**config.mk**
```make
export PLATFORM = ihp-sg13g2
export DESIGN_NAME = mdio_generator
export DESIGN_NICKNAME = d
export VERILOG_FILES = /design/src/rtl/mdio_generator.sv
export SDC_FILE = /design/constraint.sdc
export NUM_CORES = 1
export LEC_CHECK = 0
export BUFFER_PORTS_ARGS = -buffer_cell sg13g2_buf_2
export CORE_ASPECT_RATIO = 1.1
export CORE_MARGIN = 22
export CORE_UTILIZATION = 60
export CTS_CLUSTER_DIAMETER = 30
export DETAILED_ROUTE_END_ITERATION = 8
export HOLD_SLACK_MARGIN = 0.15
export PLACE_DENSITY = 0.84
export SETUP_SLACK_MARGIN = 0.15
export SLEW_MARGIN = 20
export SYNTH_ARGS = -nofsm -noshare
export SYNTH_HDL_FRONTEND = slang
export SYNTH_SLANG_ARGS = --single-unit
```
**constraint.sdc**
```tcl
create_clock -name CLK -period 3.3 [get_ports CLK]
set_input_delay 0.33 -clock CLK [delete_from_list [all_inputs] [get_ports CLK]]
set_output_delay 0.33 -clock CLK [all_outputs]
set_load 0.02 [all_outputs]
```
**src/rtl/mdio_generator.sv**
```systemverilog
// Clause-22 MDIO station-management generator: divides CLK into MDC, serialises a
// 32-bit management frame onto MDIO and captures 16 read-data bits for read frames.
module mdio_generator #(
    parameter int unsigned HALF_PERIOD   = 2,
    parameter int unsigned PREAMBLE_BITS = 0
) (
    input  logic        CLK,
    input  logic        RESET,
    input  logic        MDIO_START,
    input  logic [31:0] T_DATA,
    input  logic        MDIO_IN,
    output logic        MDC,
    output logic        MDIO_OUT,
    output logic        MDIO_OE,
    output logic [15:0] RD_DATA,
    output logic        MDIO_DONE
);

    localparam int unsigned HW = (HALF_PERIOD > 1) ? $clog2(HALF_PERIOD) : 1;
    localparam int unsigned CW = $clog2(PREAMBLE_BITS + 33);

    localparam logic [HW-1:0] HALF_LAST  = HW'(HALF_PERIOD - 1);
    localparam logic [CW-1:0] PRE_LAST   = CW'(PREAMBLE_BITS);
    localparam logic [CW-1:0] HDR_BITS   = CW'(16);
    localparam logic [CW-1:0] FRAME_BITS = CW'(32);

    typedef enum logic [2:0] {
        StIdle,
        StWait,
        StPre,
        StXmit,
        StRd,
        StDone
    } state_e;

    state_e        state;
    logic [HW-1:0] half_cnt;
    logic [CW-1:0] bit_cnt;
    logic [31:0]   shadow;
    logic          is_read;
    logic [15:0]   rd_shift;
    logic          half_end;
    logic          fall_tick;
    logic          rise_tick;

    always_comb begin
        half_end  = (half_cnt == HALF_LAST);
        fall_tick = half_end & MDC;
        rise_tick = half_end & ~MDC;
    end

    // MDC runs continuously, independent of frame activity.
    always_ff @(posedge CLK) begin
        if (RESET) begin
            half_cnt <= '0;
            MDC      <= 1'b0;
        end else if (half_end) begin
            half_cnt <= '0;
            MDC      <= ~MDC;
        end else begin
            half_cnt <= half_cnt + HW'(1);
        end
    end

    always_ff @(posedge CLK) begin
        if (RESET) begin
            state     <= StIdle;
            bit_cnt   <= '0;
            shadow    <= '0;
            is_read   <= 1'b0;
            rd_shift  <= '0;
            MDIO_OUT  <= 1'b0;
            MDIO_OE   <= 1'b0;
            RD_DATA   <= '0;
            MDIO_DONE <= 1'b0;
        end else begin
            MDIO_DONE <= 1'b0;
            unique case (state)
                StIdle: begin
                    if (MDIO_START) begin
                        shadow  <= T_DATA;
                        is_read <= (T_DATA[29:28] == 2'b10);
                        bit_cnt <= '0;
                        state   <= StWait;
                    end
                end
                StWait: begin
                    if (fall_tick) begin
                        MDIO_OE <= 1'b1;
                        bit_cnt <= CW'(1);
                        if (PREAMBLE_BITS > 0) begin
                            MDIO_OUT <= 1'b1;
                            state    <= StPre;
                        end else begin
                            MDIO_OUT <= shadow[31];
                            shadow   <= {shadow[30:0], 1'b0};
                            state    <= StXmit;
                        end
                    end
                end
                StPre: begin
                    if (fall_tick) begin
                        if (bit_cnt == PRE_LAST) begin
                            MDIO_OUT <= shadow[31];
                            shadow   <= {shadow[30:0], 1'b0};
                            bit_cnt  <= CW'(1);
                            state    <= StXmit;
                        end else begin
                            bit_cnt <= bit_cnt + CW'(1);
                        end
                    end
                end
                StXmit: begin
                    if (fall_tick) begin
                        // Reads release the line after the 16-bit header.
                        if (bit_cnt == (is_read ? HDR_BITS : FRAME_BITS)) begin
                            MDIO_OE  <= 1'b0;
                            MDIO_OUT <= 1'b0;
                            bit_cnt  <= '0;
                            if (is_read) begin
                                state <= StRd;
                            end else begin
                                MDIO_DONE <= 1'b1;
                                state     <= StDone;
                            end
                        end else begin
                            MDIO_OUT <= shadow[31];
                            shadow   <= {shadow[30:0], 1'b0};
                            bit_cnt  <= bit_cnt + CW'(1);
                        end
                    end
                end
                StRd: begin
                    if (rise_tick && (bit_cnt != HDR_BITS)) begin
                        rd_shift <= {rd_shift[14:0], MDIO_IN};
                        bit_cnt  <= bit_cnt + CW'(1);
                    end else if (fall_tick && (bit_cnt == HDR_BITS)) begin
                        RD_DATA   <= rd_shift;
                        MDIO_DONE <= 1'b1;
                        state     <= StDone;
                    end
                end
                StDone: begin
                    state <= StIdle;
                end
                default: begin
                    state <= StIdle;
                end
            endcase
        end
    end

endmodule

```
Word level (Yosys, flattened, before mapping) --
Index checks and enable logic that the tools add are counted. W data, S select, Z words.
Word-level totals: bits in latches 0, output and inout bits 20, memories 0, register bits 79, bits in read-only memories 0, RAM bits 0, input port bits 36
Operators by class: multiply operators 0, equal/unequal tests 18, div/mod/pow operators 0, multiplexer cells 42, $add $sub $neg 2, shift operators 0, $lt $le $gt $ge 0, bitwise logic cells 4, reduce and logical (&&, ||, !) cells 17
Operator list (count):
- $mux W32 | 6
- $pmux W32 S4 | 1
- $mux W6 | 8
- $pmux W6 S5 | 1
- $mux W3 | 8
- $ne A2 B2 Y1 const B | 10
- $pmux W3 S5 | 1
- $mux W1 | 14
- $reduce_and A8 Y1 | 1
- $reduce_and A7 Y1 | 1
- $add A6 B1 Y6 const B | 1
- $eq A3 B2 Y1 const B | 2
- $eq A6 B5 Y1 const B | 1
- $eq A6 B6 Y1 | 1
- $logic_not A6 Y1 | 1
- $ne A6 B5 Y1 const B | 1
- $reduce_and A6 Y1 | 1
- $reduce_and A5 Y1 | 1
- $reduce_bool A5 Y1 | 1
- $pmux W1 S2 | 2
- $reduce_and A2 Y1 | 2
- $reduce_and A4 Y1 | 1
- $reduce_bool A4 Y1 | 1
- $eq A3 B1 Y1 const B | 1
- 12 further kinds | 15

Logic depth before layout (Yosys ltp) --
Gate-level depths: netlist of the first run.
depth after elaboration 5, mapped depth 9, gate-level depth less buffers 6

Least setup slack after synthesis of the first run --
OpenSTA, ideal clock, no wires.
path kind register to register, from reg bit_cnt[0], to reg shadow[10], stages on the path, launching flop included 9, setup slack 2.113 ns, arrival 1.056 ns, library setup time 0.131 ns, buffers on the path 2, path through dfrbpq_1 > or4_1 > nor3_1 > or3_1 > nand4_1 > buf_8 > buf_16 > nor2_2 > nor3_2
Between the ends: cells in the longest elaborated chain, start to end 3, elaborated cells between the ends (all ways) 5
RTL lines:
- start, declared | RTL line 38 | logic [CW-1:0] bit_cnt;
- start signal, assigned | RTL line 109 | bit_cnt <= bit_cnt + CW'(1);
- start signal, assigned | RTL line 129 | bit_cnt <= bit_cnt + CW'(1);
- start signal, assigned | RTL line 136 | bit_cnt <= bit_cnt + CW'(1);
- $eq A6 B6 Y1 or $logic_not A6 Y1 (tied branches) | RTL line 116, 103
- $ne A2 B2 Y1 (no line)
- $reduce_and A7 Y1 (no line) *
- end signal, assigned | RTL line 96 | shadow <= {shadow[30:0], 1'b0};
- end signal, assigned | RTL line 105 | shadow <= {shadow[30:0], 1'b0};
- end signal, assigned | RTL line 128 | shadow <= {shadow[30:0], 1'b0};
- end, declared | RTL line 39 | logic [31:0] shadow;
Every way passes the cells marked *; elsewhere a longest branch is shown, timed or not. A chain may end at the register's enable or synchronous reset.

Worst setup path in the final report of the first run --
from reg bit_cnt[0], to reg shadow[7]
The elaborated chain is that of the path after synthesis.

==> flow_summary.json, run 1 <==
{
  "multi_input_area_um2": 3571,
  "violations": "fanout limit",
  "worst_pin_slew_ns": 0.4731,
  "grt_use_metal4_pct": 0.1300,
  "wirelength_mm": 12.81,
  "antenna_found_initial": 0,
  "clk_latency_ns": 0.33,
  "finalCritPeriodShare_pct": 58.35,
  "worstSetupEndpointType": "flip-flop",
  "num_vias": 3322,
  "fin_hold_ws_ns": 0.1907,
  "dp_hpwl_mm": 10.10,
  "numClockSinks": 79,
  "num_io_pins": 56,
  "diodes": 0,
  "overflow": 0,
  "dieArea_um2": 25550,
  "start_util_pct": 62.47,
  "metal4_length_um": 447,
  "tns_ns": 0,
  "cts_resized": 0,
  "grt_pass1_wl_mm": 20.73,
  "drt-metal2-wl_mm": 7.233,
  "clock-root-buffer": "buf_4",
  "crit_arrival_ns": 2.13,
  "synthesis.instances": 435,
  "switching_power_w": 0.0004070,
  "dr.first_iter.drc_count": 188,
  "clockBufferDepth": 2,
  "ir_drop_v": 0.002980,
  "cts_tree": "done",
  "cp-start-kind": "flip-flop",
  "fin_skew_ns": 0.001842,
  "final_area_um2": 9201,
  "port-buffer-count": 55,
  "setup_violations": 0,
  "area_growth_pct": 14.34,
  "die_x_um": 154.4,
  "post_dp_cell_area_um2": 8803,
  "place_ws_ns": 1.410,
  "nWellTaps": 0,
  "leakage_nw": 281.0,
  "min_path_type": "input port to flip-flop",
  "metal2_usage_pct": 19.88,
  "nFillCells": 593,
  "drv_slew": 0,
  "routabilityCongestion": 0.5238,
  "core_area_um2": 12880,
  "drv_fanout": 1,
  "min_period_ns": 1.925,
  "pwr-share-clk_pct": 27.2,
  "drive_above_1_share_pct": 32.15,
  "ys.warnings.count": 1,
  "rows": 31,
  "pwr-share-comb_pct": 11.1,
  "maxCapViolations": 0,
  "final-seq-area_um2": 3870,
  "drt-vias-per-instance": 5.621,
  "grt_pass1_vias": 3405,
  "status": "finished with violations",
  "antenna_left": 0,
  "power_frac_seq_pct": 61.7,
  "cts.clk_slew.worst_paths_ns": 0.03,
  "remaining_drc_errors": 0,
  "power_density_nw_per_um2": 244.4,
  "fin_util_pct": 71.43,
  "avgSynthCellArea_um2": 18.50,
  "first_pass_iters": 4,
  "ys_types": 37,
  "grtUsageTotal_pct": 7.092,
  "fin_nets": 628,
  "ys_seq_elements": 79,
  "power.internal_w": 0.001842,
  "wl_metal3_mm": 5.099,
  "grt.metal3_usage_pct": 9.756,
  "path_max_fanout": 8,
  "path_class": "flip-flop to flip-flop",
  "maxSlewHeadroom_pct": 81.13,
  "cts-htree-levels": 4,
  "hold_buffers": 0,
  "grt_max_degree": 17,
  "p_sw_share_pct": 18.10,
  "cts_made_buffers": 17,
  "wl_per_cell_um": 21.67,
  "ys.flop_type": "dfrbpq_1",
  "cts_setup_buffers": 0,
  "timing.final.ws_setup_ns": 1.375,
  "hold_violations": 0,
  "fp.dieH_um": 165.5,
  "syn_area_um2": 8047,
  "gr-max-usage-layer": "Metal2",
  "rsz0062_at_grt": "no",
  "crit_required_ns": 3.51,
  "yosysSeqAreaShare_pct": 48.10,
  "max_freq_mhz": 519.4
}
-- power by group through the flow --
stage               registers, W  logic, W  clock network, W
floorplan                0.00139  0.000238                 0
global placement         0.00140  0.000242                 0
detailed placement       0.00140  0.000249                 0
CTS                      0.00139  0.000250          0.000622
global route             0.00139  0.000273          0.000657
finish                   0.00139  0.000250          0.000612
-- kinds of logic after synthesis --
kind of cell,synth area share (%)
AO/OA/AOI/OAI,8.408
AND/OR/NAND/NOR,28.75
buffers and inverters,7.441
multiplexers,7.216
other,0.09019
flip-flops,48.10
-- final cells by class --
cell class              count  share of cell area (%)
repair buffers             91                   8.263
tie cells                  79                   6.232
clock buffers              17                   4.260
flip-flops and latches     79                   42.06
multi-input cells         319                   38.81
inverters                   5                  0.3155
clock inverters             1                 0.05916
-- routing by layer --
metal / vias to the layer above / part of all wire, %
Metal1: 1773 / -
Metal2: 1456 / 56
Metal3: 85 / 40
Metal4: 8 / 3.5
Metal5: - / 0.19
-- synthesized netlist by cell type, types with 5 or more instances --
master / number / area (um2)
a21oi_1: 37 / 335.7
a21oi_2: 10 / 145.2
a22oi_1: 5 / 54.24
buf_1: 13 / 94.35
buf_16: 6 / 272.2
buf_8: 5 / 117.9
dfrbpq_1: 79 / 3870
mux2_1: 32 / 580.6
nand2_1: 64 / 464.5
nand2_2: 10 / 108.9
nand2b_1: 5 / 45.36
nand3b_1: 5 / 63.50
nor2_1: 9 / 65.32
nor2_2: 62 / 675.0
nor3_1: 8 / 72.58
nor3_2: 32 / 522.5
o21ai_1: 11 / 99.79
-- cell usage in the layout, fill, tap and decap left out, types with 8 or more instances in the layout --
| master | count |
|---|---|
| nand2_2 | 10 |
| nor3_1 | 8 |
| buf_1 | 36 |
| nor2_1 | 9 |
| o21ai_1 | 11 |
| a21oi_1 | 37 |
| buf_8 | 16 |
| tiehi | 79 |
| a21oi_2 | 10 |
| buf_2 | 55 |
| dfrbpq_1 | 79 |
| nand2_1 | 64 |
| nor3_2 | 32 |
| mux2_1 | 32 |
| nor2_2 | 62 |
-- sequential cells by signal (all words and copies together) (netlist names) --
name and flops:
MDIO_OUT 1, MDIO_DONE 1, half_cnt 1, is_read 1, bit_cnt 6, RD_DATA 16, rd_shift 16, MDIO_OE 1
MDC 1, state 3, shadow 32
-- final timing paths --
path | from | slack, ns | cells after the start | endpoint
worst max-delay path | bit_cnt[0]$_SDFFE_PP0P_ | 1.37 | 8 | shadow[7]$_SDFFE_PP0P_
worst min register to register | RD_DATA[13]$_SDFFE_PP0P_ | 0.30 | 2 | RD_DATA[13]$_SDFFE_PP0P_
worst min-delay path | MDIO_IN | 0.19 | 3 | rd_shift[0]$_SDFFE_PP0P_
worst max register to register | bit_cnt[0]$_SDFFE_PP0P_ | 1.37 | 8 | shadow[7]$_SDFFE_PP0P_
-- worst max-delay path, cell delays in order, from the launching register on --
cell and delay, ns:
dfrbpq_1 0.23, or4_1 0.23, nor3_1 0.13, or3_1 0.15, nand4_1 0.42, buf_1 0.25, buf_1 0.23, nor2_2 0.12
nor3_2 0.04
-- per-stage QoR --
step / std cells / total power, W
after global routing: 591 / 0.002320
final: 591 / 0.002249
after floorplan: 513 / 0.001632
after detailed placement: 573 / 0.001649
after global placement: 573 / 0.001639
after CTS: 591 / 0.002259
Note: power is estimated with default switching activity, not from simulation.
==> inputs of run 2 (changes only) <==
CORE_UTILIZATION = 59   (was 60)
PLACE_DENSITY = 0.82   (was 0.84)
clock period = 1.8 ns   (was 3.3 ns; I/O delays follow)
==> run 2 against run 1 <==
The flow still finishes with violations (fanout limit); final cell count increased by 6.8%; largest power group unchanged; core utilization is 1.8 points higher; clock power up 83%; worst setup slack worse by 1.1 ns; combinational power up 110%; flip-flop and latch count unchanged; critical endpoint is now shadow[0]$_SDFFE_PP0P_; wire length rose by 5.8%; final area up 6.7%; total power rose by 86%.
==> flow_summary.json, run 2 (synthesized netlist as in run 1, its figures left out) <==
{
  "status": "finished with violations",
  "violations": "fanout limit",
  "dieArea_um2": 25860,
  "rows": 32,
  "dp_cells": 578,
  "dr.first_iter.drc_count": 193,
  "rsz0062_at_grt": "no",
  "overflow": 0,
  "antenna_found_initial": 0,
  "port-buffer-count": 55,
  "clockBufferDepth": 2,
  "largest-register": "shadow",
  "path_max_fanout": 8,
  "dp_hpwl_mm": 9.848,
  "place_ws_ns": 0.1921,
  "numClockSinks": 79,
  "min_period_ns": 1.522,
  "path_class": "flip-flop to flip-flop",
  "cts_made_buffers": 17,
  "max_freq_mhz": 657.2,
  "grtUsageTotal_pct": 7.356,
  "setup_violations": 0,
  "cp-start-kind": "flip-flop",
  "nWellTaps": 0,
  "worst_pin_slew_ns": 0.3127,
  "fin_nets": 668,
  "wirelength_mm": 13.55,
  "timing.final.ws_setup_ns": 0.2784,
  "final_cell_mix": "79 x dfrbpq_1, 79 x tiehi, 65 x buf_2, 64 x nand2_1, 62 x nor2_2",
  "grt_max_degree": 17,
  "clk_latency_ns": 0.33,
  "power_density_nw_per_um2": 425.6,
  "drv_slew": 0,
  "grt_pass1_vias": 3573,
  "crit_chain": "inv_2, nand2_1, or3_1, nand4_1, buf_1, buf_2, nand2_1, a21oi_1",
  "hold_violations": 0,
  "tns_ns": 0,
  "cts.clk_slew.worst_paths_ns": 0.03,
  "crit_required_ns": 2.00,
  "timing.critical_path.mode_cell": "nand2_1",
  "core_area_um2": 13410,
  "stdcell_count": 631,
  "reg.largest.list": "shadow x32, RD_DATA x16, rd_shift x16",
  "grt_pass1_wl_mm": 22.05,
  "cp_slowest_stage_delay_ns": 0.24,
  "cp_slowest_cell": "dfrbpq_1",
  "first_pass_iters": 4,
  "fin_skew_ns": 0.003371,
  "diodes": 0,
  "ir_drop_v": 0.005811,
  "finalCritPeriodShare_pct": 84.53,
  "drive_above_1_share_pct": 31.70,
  "leakage_nw": 291.2,
  "area_growth_pct": 22.01,
  "cts_tree": "done",
  "min_path_type": "input port to flip-flop",
  "start_util_pct": 60.00,
  "wl_per_cell_um": 21.47,
  "die_x_um": 155.4,
  "maxSlewHeadroom_pct": 87.53,
  "drt-vias-per-instance": 5.504,
  "drv_fanout": 1,
  "worstSetupEndpointType": "flip-flop",
  "crit_arrival_ns": 1.72,
  "num_vias": 3473,
  "antenna_left": 0,
  "r2r_slack_ns": 0.28,
  "fp.dieH_um": 166.5,
  "cts-htree-levels": 4,
  "num_io_pins": 56,
  "remaining_drc_errors": 0,
  "largest_register_ffs": 32,
  "maxCapViolations": 0,
  "clock-root-buffer": "buf_4",
  "routabilityCongestion": 0.4841
}
[run 2: cell type report]
class	instances	area, um2
Sequential cell	79	3870
Fill cell	589	3594
Multi-Input combinational cell	319	3571
Timing Repair Buffer	131	1377
Tie cell	79	573.4
Clock buffer	17	391.9
Inverter	5	29.03
Clock inverter	1	5.443
[run 2: final timing paths]
| kind | startpoint | end | cells after the start |
|---|---|---|---|
| max | state[2]$_SDFFE_PP0P_ | shadow[0]$_SDFFE_PP0P_ | 8 |
| min | MDIO_START | is_read$_SDFFE_PP0P_ | 4 |
| max reg2reg | state[2]$_SDFFE_PP0P_ | shadow[0]$_SDFFE_PP0P_ | 8 |
| min reg2reg | RD_DATA[11]$_SDFFE_PP0P_ | RD_DATA[11]$_SDFFE_PP0P_ | 2 |
[run 2: through the flow]
| stage | instance area [um2] | util (%) | hold WS, ns | total power [W] |
|---|---|---|---|---|
| floorplan | 8613 | - | 0.2686 | 0.002992 |
| global placement | 8845 | 65.95 | 0.2845 | 0.003014 |
| detailed placement | 8845 | 65.95 | 0.2877 | 0.003026 |
| CTS | 9781 | 72.93 | 0.1525 | 0.004191 |
| global route | 9818 | 73.20 | 0.1622 | 0.004311 |
| finish | 9818 | 73.20 | 0.1622 | 0.004179 |
[run 2: where the power goes]
| group | switching (W) | internal, W |
|---|---|---|
| sequential | 0.0000444 | 0.00250 |
| clock | 0.000449 | 0.000671 |
| combinational | 0.000260 | 0.000257 |
[run 2: what timing repair did]
| action | 4_1_cts | 5_1_grt |
|---|---|---|
| hold endpoints to repair | 32 | 1 |
| hold buffers | 33 | 1 |
| gates resized for setup | 0 | 7 |
| setup buffers | 0 | 1 |
| endpoints found under the setup margin | 0 | 37 |
[run 2: critical path, delay by kind of cell, from the launching register on]
family	cells	cell delay [ns]
compound gates	1	0.07
buf+inv	3	0.49
flops	1	0.24
simple gates	4	0.58
[run 2: per-layer routing]
metal   vias to the layer above  wire length [um]  GRT usage (%)  share of wire (%)
Metal1                     1855                 -              -                  -
Metal2                     1545              7725          19.90                 57
Metal3                       73              5352          10.54                 40
Metal4                        0               471        0.03492                3.5
Metal5                        -                 0              0                  0
==> inputs of run 3 (changes only) <==
CORE_UTILIZATION = 53   (was 59)
PLACE_DENSITY = 0.78   (was 0.82)
clock period = 1.35 ns   (was 1.8 ns; I/O delays follow)
==> run 3 against run 2 <==
The run still ends with fanout limit unresolved; global-route usage down 0.11 points; fmax up 15%; total power up 37%; first-iteration DRC count down 3.1%; largest power group unchanged.
==> flow_summary.json, run 3 (synthesized netlist as in run 1, its figures left out) <==
{
  "rows": 34,
  "nFillCells": 640,
  "area_growth_pct": 36.53,
  "nWellTaps": 0,
  "worst_pin_slew_ns": 0.2400,
  "fp.dieH_um": 173.2,
  "drive_above_1_share_pct": 44.02,
  "fin_skew_ns": 0.004368,
  "crit_arrival_ns": 1.54,
  "cp-start-kind": "flip-flop",
  "largest_register_ffs": 32,
  "cts_made_buffers": 17,
  "num_vias": 3742,
  "finalCritPeriodShare_pct": 98.07,
  "drt-vias-per-instance": 5.455,
  "routabilityCongestion": 0.5232,
  "p_total_w": 0.005743,
  "crit_required_ns": 1.56,
  "first_pass_iters": 4,
  "maxSlewHeadroom_pct": 90.43,
  "leakage_nw": 346.7,
  "port-buffer-count": 55,
  "wirelength_mm": 15.81,
  "diodes": 0,
  "die_x_um": 161.5,
  "largest-register": "shadow",
  "fin_nets": 723,
  "clk_latency_ns": 0.34,
  "status": "finished with violations",
  "antenna_left": 0,
  "cts.clk_slew.worst_paths_ns": 0.03,
  "path_class": "flip-flop to flip-flop",
  "hold_violations": 0,
  "drv_fanout": 1,
  "grt_pass1_wl_mm": 23.52,
  "core_area_um2": 15050,
  "dp_hpwl_mm": 10.85,
  "clockBufferDepth": 2,
  "cts_tree": "done",
  "numClockSinks": 79,
  "ir_drop_v": 0.01304,
  "drt-metal2-wl_mm": 9.493,
  "clock-root-buffer": "buf_4",
  "final_common_cell": "tiehi",
  "start_util_pct": 53.46,
  "drv_slew": 0,
  "antenna_found_initial": 0,
  "cts-htree-levels": 4,
  "dieArea_um2": 27970,
  "grt_pass1_vias": 3772,
  "metal4_length_um": 433,
  "wl_metal3_mm": 5.884,
  "wl_per_cell_um": 23.05,
  "overflow": 0,
  "remaining_drc_errors": 0,
  "min_path_type": "input port to flip-flop",
  "final_cell_mix": "79 x tiehi, 75 x buf_2, 72 x dfrbpq_1, 65 x nor2_2, 52 x buf_1",
  "dr.first_iter.drc_count": 187,
  "path_max_fanout": 6,
  "grtUsageTotal_pct": 7.243,
  "worstSetupEndpointType": "flip-flop",
  "num_io_pins": 56,
  "rsz0062_at_grt": "yes",
  "timing.final.ws_setup_ns": 0.02608,
  "power_density_nw_per_um2": 522.7,
  "grt_max_degree": 17,
  "violations": "fanout limit",
  "reg.largest.list": "shadow x32, RD_DATA x16, rd_shift x16",
  "place_ws_ns": 0.006589,
  "setup_violations": 0,
  "maxCapViolations": 0,
  "max_freq_mhz": 755.3,
  "fin_hold_ws_ns": 0.1642,
  "min_period_ns": 1.324
}
run 3: changes by cell type in the layout (fill, tap and decap cells not counted), sizes merged:
cell         previous run  this run
buf                   114       166
dlygate4sd3            34        37
run 3: final cells by class:
type / instances / area, um2 / share of cell area, %
clock inverters: 1 / 5.443 / 0.04955
tie cells: 79 / 573.4 / 5.219
inverters: 5 / 32.66 / 0.2973
clock buffers: 17 / 391.9 / 3.567
multi-input cells: 319 / 3850 / 35.05
repair buffers: 186 / 2250 / 20.48
flip-flops and latches: 79 / 3883 / 35.34
run 3: power by group:
part           switching (W)  internal [W]
sequential         0.0000581       0.00333
combinational       0.000391      0.000458
clock               0.000610      0.000895
run 3: final timing paths:
path / startpoint / endpoint / slack (ns) / cells after the start
worst min-delay path: RESET / is_read$_SDFFE_PP0P_ / 0.16 / 3
worst min register to register: half_cnt$_SDFF_PP0_ / half_cnt$_SDFF_PP0_ / 0.29 / 1
worst max register to register: bit_cnt[2]$_SDFFE_PP0P_ / shadow[21]$_SDFFE_PP0P_ / 0.03 / 9
worst max-delay path: bit_cnt[2]$_SDFFE_PP0P_ / shadow[21]$_SDFFE_PP0P_ / 0.03 / 9
run 3: stage by stage:
stage | cells | TNS, ns | instance area, um2 | util (%)
floorplan | 513 | 0 | 8613 | -
global placement | 603 | 0 | 9114 | 60.55
detailed placement | 603 | 0 | 9114 | 60.55
CTS | 675 | 0 | 10450 | 69.43
global route | 686 | -0.04242 | 10990 | 72.99
finish | 686 | 0 | 10990 | 72.99
run 3: critical path, cell delays in order, from the launching register on:
cell      delay (ns)
dfrbpq_2        0.19
or4_1           0.24
nor3_2          0.08
or3_1           0.11
buf_1           0.09
nand4_1         0.11
buf_4           0.15
buf_2           0.11
nor2_2          0.07
nor3_2          0.04
run 3: layer usage:
metal	GRT usage (%)	share of wire, %
Metal5	0	0
Metal4	0	2.7
Metal3	9.849	37
Metal2	20.30	60
run 3: timing repair:
action	in CTS	in global routing
gates resized for setup	31	91
hold buffers	37	0
hold endpoints to repair	36	0
gates cloned	0	0
setup buffers	17	11
endpoints found under the setup margin	55	73
pin swaps	15	56
